File: src/rtl/stage12_fetch.sv
// Parametrised fetch/decode front end: byte-serial instruction fetch from a
// registered RAM, opcode decode and a valid/ready token to stage 3.
module stage12_fetch #(
  parameter int ADDR_W      = 16,
  parameter int INSTR_BYTES = 4,
  parameter int RAM_LAT     = 2,
  parameter logic [ADDR_W-1:0] RESET_PC = '0
) (
  input  logic                     ram_clk,
  input  logic                     rst,
  output logic [ADDR_W-1:0]        ram_address,
  output logic                     ram_write_enable,
  input  logic [7:0]               ram_data_out,
  output logic                     s3_valid,
  input  logic                     s3_ready,
  output logic [7:0]               s3_opcode,
  output logic [ADDR_W-1:0]        s3_pc,
  output logic                     stage3_read,
  output logic [ADDR_W-1:0]        stage3_read_address,
  output logic [8*INSTR_BYTES-1:0] instruction,
  output logic [ADDR_W-1:0]        pc,
  output logic                     illegal
);

  localparam int KW = $clog2(INSTR_BYTES);
  localparam int WW = $clog2(RAM_LAT);
  localparam logic [KW-1:0] K_LAST = KW'(INSTR_BYTES - 1);
  localparam logic [WW-1:0] W_LAST = WW'(RAM_LAT - 1);
  localparam logic [ADDR_W-1:0] STEP = ADDR_W'(INSTR_BYTES);

  typedef enum logic [1:0] {
    FETCH  = 2'd0,
    DECODE = 2'd1,
    OFFER  = 2'd2
  } state_t;

  state_t state, state_n;
  logic [KW-1:0] k;
  logic [WW-1:0] w;

  logic [7:0] op;
  logic [7:0] opnd;
  logic op_read, op_jump, op_nop;
  logic [ADDR_W-1:0] pc_dec;
  logic byte_done;

  assign op   = instruction[7:0];
  assign opnd = instruction[15:8];
  assign byte_done = (w == W_LAST);

  always_ff @(posedge ram_clk or negedge rst) begin
    if (!rst) state <= FETCH;
    else      state <= state_n;
  end

  always_comb begin
    state_n = state;
    unique case (state)
      FETCH:   if (byte_done && k == K_LAST) state_n = DECODE;
      DECODE:  state_n = OFFER;
      OFFER:   if (s3_ready) state_n = FETCH;
      default: state_n = FETCH;
    endcase
  end

  always_comb begin
    ram_address      = pc + ADDR_W'(k);
    ram_write_enable = 1'b0;
    op_read = (op == 8'd1);
    op_jump = (op == 8'd2);
    op_nop  = (op == 8'd0);
    pc_dec  = pc + STEP;
    unique case (1'b1)
      op_jump: pc_dec = pc - ADDR_W'(opnd) * STEP;
      default: pc_dec = pc + STEP;
    endcase
  end

  always_ff @(posedge ram_clk or negedge rst) begin
    if (!rst) begin
      k                   <= '0;
      w                   <= '0;
      pc                  <= RESET_PC;
      instruction         <= '0;
      s3_valid            <= 1'b0;
      s3_opcode           <= '0;
      s3_pc               <= '0;
      stage3_read         <= 1'b0;
      stage3_read_address <= '0;
      illegal             <= 1'b0;
    end else begin
      unique case (state)
        FETCH: begin
          if (byte_done) begin
            instruction[int'(k)*8 +: 8] <= ram_data_out;
            w <= '0;
            k <= (k == K_LAST) ? '0 : k + KW'(1);
          end else begin
            w <= w + WW'(1);
          end
        end
        DECODE: begin
          s3_pc       <= pc;
          s3_opcode   <= op;
          stage3_read <= op_read;
          s3_valid    <= 1'b1;
          pc          <= pc_dec;
          if (op_read) stage3_read_address <= ADDR_W'(opnd);
          if (!(op_read || op_jump || op_nop)) illegal <= 1'b1;
        end
        OFFER: begin
          if (s3_ready) begin
            s3_valid <= 1'b0;
            k        <= '0;
            w        <= '0;
          end
        end
        default: ;
      endcase
    end
  end

endmodule

File: config.mk
export PLATFORM = asap7
export DESIGN_NAME = stage12_fetch
export DESIGN_NICKNAME = d
export VERILOG_FILES = /design/src/rtl/stage12_fetch.sv
export SDC_FILE = /design/constraint.sdc
export NUM_CORES = 1
export LEC_CHECK = 0
export CORE_UTILIZATION = 40
export CORNER = BC
export DETAILED_ROUTE_END_ITERATION = 16
export DONT_BUFFER_PORTS = 1
export MAX_ROUTING_LAYER = M5
export PLACE_DENSITY = 0.58
export SYNTH_ARGS = -nofsm -noshare
export SYNTH_HDL_FRONTEND = slang
export SYNTH_SLANG_ARGS = --single-unit
File: constraint.sdc
# times in ps, capacitances in fF
create_clock -name ram_clk -period 850 [get_ports ram_clk]
set_input_delay 85 -clock ram_clk [delete_from_list [all_inputs] [get_ports ram_clk]]
set_output_delay 85 -clock ram_clk [all_outputs]
set_load 2 [all_outputs]
After elaboration in Yosys (flattened, before gate mapping)
Index checks and enable logic that the tools add are counted.
{"block": "totals", "regBits": 88, "in_bits": 11, "output_inout_bits": 108, "word_cells": 54}
{"block": "op_classes", "add_sub_neg": 6, "n_eq_ne": 8, "shift": 2, "mux": 12, "bitwise": 1, "reduce_logical": 14}
{"cell": "negation 5 -> 33 bit", "count": 1}
{"cell": "variable shift 8 x 33 -> 32 bit (first input constant)", "count": 1}
{"cell": "variable part select 8 x 33 -> 32 bit", "count": 1}
{"cell": "bitwise mux 32 bit", "count": 1}
{"cell": "adder 16 x 2 -> 16 bit", "count": 1}
{"cell": "adder 16 x 3 -> 16 bit (second input constant)", "count": 1}
{"cell": "two-way mux 16 bit", "count": 1}
{"cell": "subtractor 16 x 10 -> 16 bit", "count": 1}
{"cell": "AND reduction 2 bit", "count": 6}
{"cell": "equality test 8 x 1 -> 1 bit (second input constant)", "count": 1}
{"cell": "equality test 8 x 2 -> 1 bit (second input constant)", "count": 1}
{"cell": "logical NOT 8 bit", "count": 1}
{"cell": "two-way mux 2 bit", "count": 4}
{"cell": "!= test 2 bit (second input constant)", "count": 3}
{"cell": "case mux 2 bit (3 select lines)", "count": 1}
{"cell": "equality test 2 bit (second input constant)", "count": 2}
{"cell": "case mux 1 bit (2 select lines)", "count": 2}
{"cell": "case mux 2 bit (2 select lines)", "count": 1}
{"cell": "nonzero test 2 bit", "count": 2}
{"cell": "AND reduction 3 bit", "count": 1}
{"cell": "adder 2 x 1 -> 2 bit (second input constant)", "count": 1}
{"cell": "equality test 2 x 1 -> 1 bit (second input constant)", "count": 1}
{"cell": "logical NOT 2 bit", "count": 1}
{"cell": "logical OR 1 bit", "count": 2}
{"cell": "other kinds (4)", "count": 5}

Logic depth before layout (Yosys ltp)
{"block": "logic_depth", "word_depth": 5, "depth_mapped": 14, "ltp_nobuf": 12}

Worst setup path after synthesis
OpenSTA, ideal clock, no wires.
{"block": "synth_timing", "path_kind": "flip-flop to flip-flop", "startpoint": "register instruction[0]", "endpoint": "register pc[10]", "setup_time_ps": 14.7, "arrival_time_ps": 316.1, "required_ps": 835.3, "setup_slack_ps": 519.2, "stages_incl_launch_ff": 15, "path_buffers": 2, "period_less_slack_ps": 330.8, "path_cell_list": "DFFASRHQNx1 > BUFx3 > INVx2 > OR5x1 > BUFx3 > OA21x2 > FAx1 > INVx1 > AO221x1 > OAI21x1 > AO32x1 > AO21x1 > XNOR2x2 > AND2x2 > XNOR2x2"}
{"block": "synth_between", "elab_chain_cells": 2}
{"element": "start, declared", "line": "20", "text": "output logic [8*INSTR_BYTES-1:0] instruction,"}
{"element": "start signal, assigned by index", "line": "95", "text": "instruction[int'(k)*8 +: 8] <= ram_data_out;"}
{"element": "equality test 8 x 2 -> 1 bit", "line": "70", "text": "op_jump = (op == 8'd2);"}
{"element": "two-way mux 16 bit", "line": "73", "text": "unique case (1'b1)"}
{"element": "end signal, assigned", "line": "107", "text": "pc <= pc_dec;"}
{"element": "end, declared", "line": "21", "text": "output logic [ADDR_W-1:0] pc,"}
No other way between the ends.
A chain may end at the register's enable or synchronous reset.

Worst setup path after layout
Ends and elaborated chain as after synthesis.

==> results.yml <==
outcome:
  status: "complete, no violations"
timing:
  fin_crit_ps: 373
  finalHoldViolations: 0
  worstMarginPinSlew_ps: 181
  finalSetupViolations: 0
  slew_headroom_pct: 43.3
  max_freq_mhz: 2680
  maxSlewViolCount: 0
  tns_ps: 0
  rsz0062_at_grt: "false"
  skew_ps: 3.34
  fin_crit_sh_pct: 43.9
floorplanning:
  start_util_pct: 41.1
  die_w_um: 15.3
  rows: 48
  dieArea_um2: 233
  die_h_um: 15.3
  core_um2: 171
  top_level_ports: 119
finish:
  n_antenna_cell: 0
  drive_gt1_share_pct: 25.0
  area_growth_pct: 6.05
  regArea_um2: 31.8
  postLayoutCellArea_um2: 74.7
  multiInputGateArea_um2: 30.0
  final_nets: 580
  nFillCells: 914
detailed_routing:
  drt_wl_total_um: 1520
  vias: 4605
  dr_wl_m4_um: 172
  drtIter0Drc: 124
  final_antenna_net_count: 0
  wl_m3_um: 712
  viasPerCell: 6.88
  m2_length_um: 554
  first_pass_iters: 4
  wire_per_inst_um: 2.28
  drc: 0
critical_path:
  reg2reg_from: "instruction[0]"
  critical_path_class: "reg2reg"
  path_delay_family: "compound AO/OA/AOI/OAI gates"
  worst_r2r_path_depth: 12
  cp.required_ps: 888
  critPathArrivalTime_ps: 411
  start_kind: "flop"
  crit_chain: "INVx2, OR5x1, OA21x2, FAx1, INVx1, AO221x1, OAI21x1, AO32x1, AO21x1, XNOR2x2, AND2x2, XNOR2x2"
  rr_endpoint: "pc[10]"
  crit_cells: 12
  worst-path-max-fanout: 13
  end_kind: "flop"
  worstSetupEndpoint: "pc[10]"
  max_stage_delay_ps: 64
  r2r_slack_ps: 477
  path_common_cell: "XNOR2x2"
  slowest_stage: "DFFASRHQNx1"
  cp-startpoint: "instruction[0]"
  path_buf_inv: 2
yosys:
  yosysMostFrequentCell: "INVx1"
  synth_ff_type: "DFFASRHQNx1"
  synth-seq-cells: 84
  synth_cells: 523
  syn_area_um2: 70.4
  ys_top_cells_by_count: "INVx1 (88), DFFASRHQNx1 (84), OA21x2 (61)"
  yosys_warnings: 1
  yosys.area.top_type_share_pct: 45.2
  avgSynthCellArea_um2: 0.135
  synth_seq_area_share_pct: 45.2
  yosysUniqueCellTypes: 40
  yosysTopAreaCell: "DFFASRHQNx1"
  synthTopCellsByArea: "DFFASRHQNx1 (45%), OA21x2 (8.8%), NAND2x1 (6.3%)"
  synth-async-reset-ratio_pct: 100
placed_design:
  gp_congestion: 0.622
  dp_hpwl_um: 1090
  port_buffers: 0
  placed_area_um2: 72.8
power:
  ir_drop_mv: 2.35
  p_per_area_mw_per_mm2: 9080
  leakage_nw: 36.0
  total_power_mw: 0.678
cts:
  clkSinkCount: 84
  htree_levels: 3
  cts_resized: 0
  cts-root-buf: "BUFx4"
  clk_pin_slew_worst_paths_ps: 20
  numCtsBuffers: 9
  clk_latency_ps: 49
  cts_max_path_buffers: 2
  post-cts-setup-buffers: 0
  holdBufCountCts: 0
  cts_tree: "done"
grt:
  grt_pass1_wl_um: 2310
  grt_overflow: 0
  grt_max_degree: 85
  track_usage_pct: 10.5
  grt_pass1_vias: 4137
min_path:
  min_path_type: "in2async"
job:
  drv_cap: 0
[worst min path at each step]
stage / start / end / slack, ps / depth (start not counted)
after floorplan: illegal / illegal / 36 / 1
after global placement: illegal / illegal / 38 / 1
after detailed placement: illegal / illegal / 37 / 1
after CTS: rst / pc[9] / 19 / 0
after global routing: rst / pc[9] / 17 / 0
final: rst / pc[9] / 19 / 0
[logic make-up (layout without fill, tap and decap cells)]
logic type                 Yosys count  count (layout)  share of synthesized area [%]
buffers and inverters              150             105                           12.0
other                                2              97                          0.124
adders and majority gates            1               1                          0.290
xor gates and xnor gates            22              22                           5.11
AOI/OAI and AO/OA                  119             119                           18.2
and+or+nand+nor                    145             145                           19.0
DFF                                 84              84                           45.2
[where the power goes]
part           total, mW  internal, mW  switching (mW)  leakage [nW]
Sequential         0.283         0.220          0.0630          9.62
Clock              0.103        0.0509          0.0525          1.51
Combinational      0.291         0.133           0.158          24.8
[flip-flops by register name (all words and copies together), names as in the netlist]
name,cells
k,2
stage3_read,1
state,2
byte_done,1
s3_valid,1
s3_pc,14
pc,14
s3_opcode,8
stage3_read_address,8
instruction,32
illegal,1
[per-stage QoR]
| step | setup slack [ps] | instances | util, % | hold WS (ps) |
|---|---|---|---|---|
| floorplan | 519 | 618 | - | 35.9 |
| global placement | 481 | 653 | 42.5 | 37.6 |
| detailed placement | 478 | 653 | 42.5 | 37.5 |
| CTS | 476 | 669 | 43.6 | 19.2 |
| global route | 465 | 669 | 43.6 | 17.4 |
| finish | 477 | 669 | 43.6 | 19.5 |
[worst reg2reg max path, stage by stage (launching register included)]
cell and delay, ps:
DFFASRHQNx1 64, INVx2 20, OR5x1 64, OA21x2 36, FAx1 21, INVx1 16, AO221x1 26, OAI21x1 6
AO32x1 29, AO21x1 22, XNOR2x2 26, AND2x2 14, XNOR2x2 20
[metal layers]
layer  global-route usage [%]  vias to the layer above  part of all wire (%)
M1                          -                     1635                     -
M2                       17.8                     2552                    36
M4                       3.28                       84                    11
M7                          -                        -                     0
M3                       15.6                      334                    47
M6                          -                        0                     0
M5                       3.07                        0                   5.4
[cells in the final DEF, fill, tap and decap left out, drive strengths merged, types with 4 or more instances in the layout]
| cell type | count |
|---|---|
| OA211 | 6 |
| AND3 | 7 |
| AND5 | 8 |
| TIEHI | 84 |
| OR3 | 26 |
| TIELO | 13 |
| OA21 | 61 |
| NOR2 | 4 |
| OR4 | 8 |
| NAND2 | 51 |
| DFFASRHQN | 84 |
| OR2 | 6 |
| AND4 | 4 |
| BUF | 14 |
| AND2 | 28 |
| XNOR2 | 22 |
| INV | 91 |
| AO21 | 29 |
[layout make-up]
type                    instances  share of cell area, %
flip-flops and latches         84                   42.6
clock inverters                 2                  0.234
well taps                      96                   3.75
tie cells                      97                   5.68
multi-input cells             287                   40.2
inverters                      89                   5.23
clock buffers                  14                   2.28
Note: power is estimated with default switching activity, not from simulation.
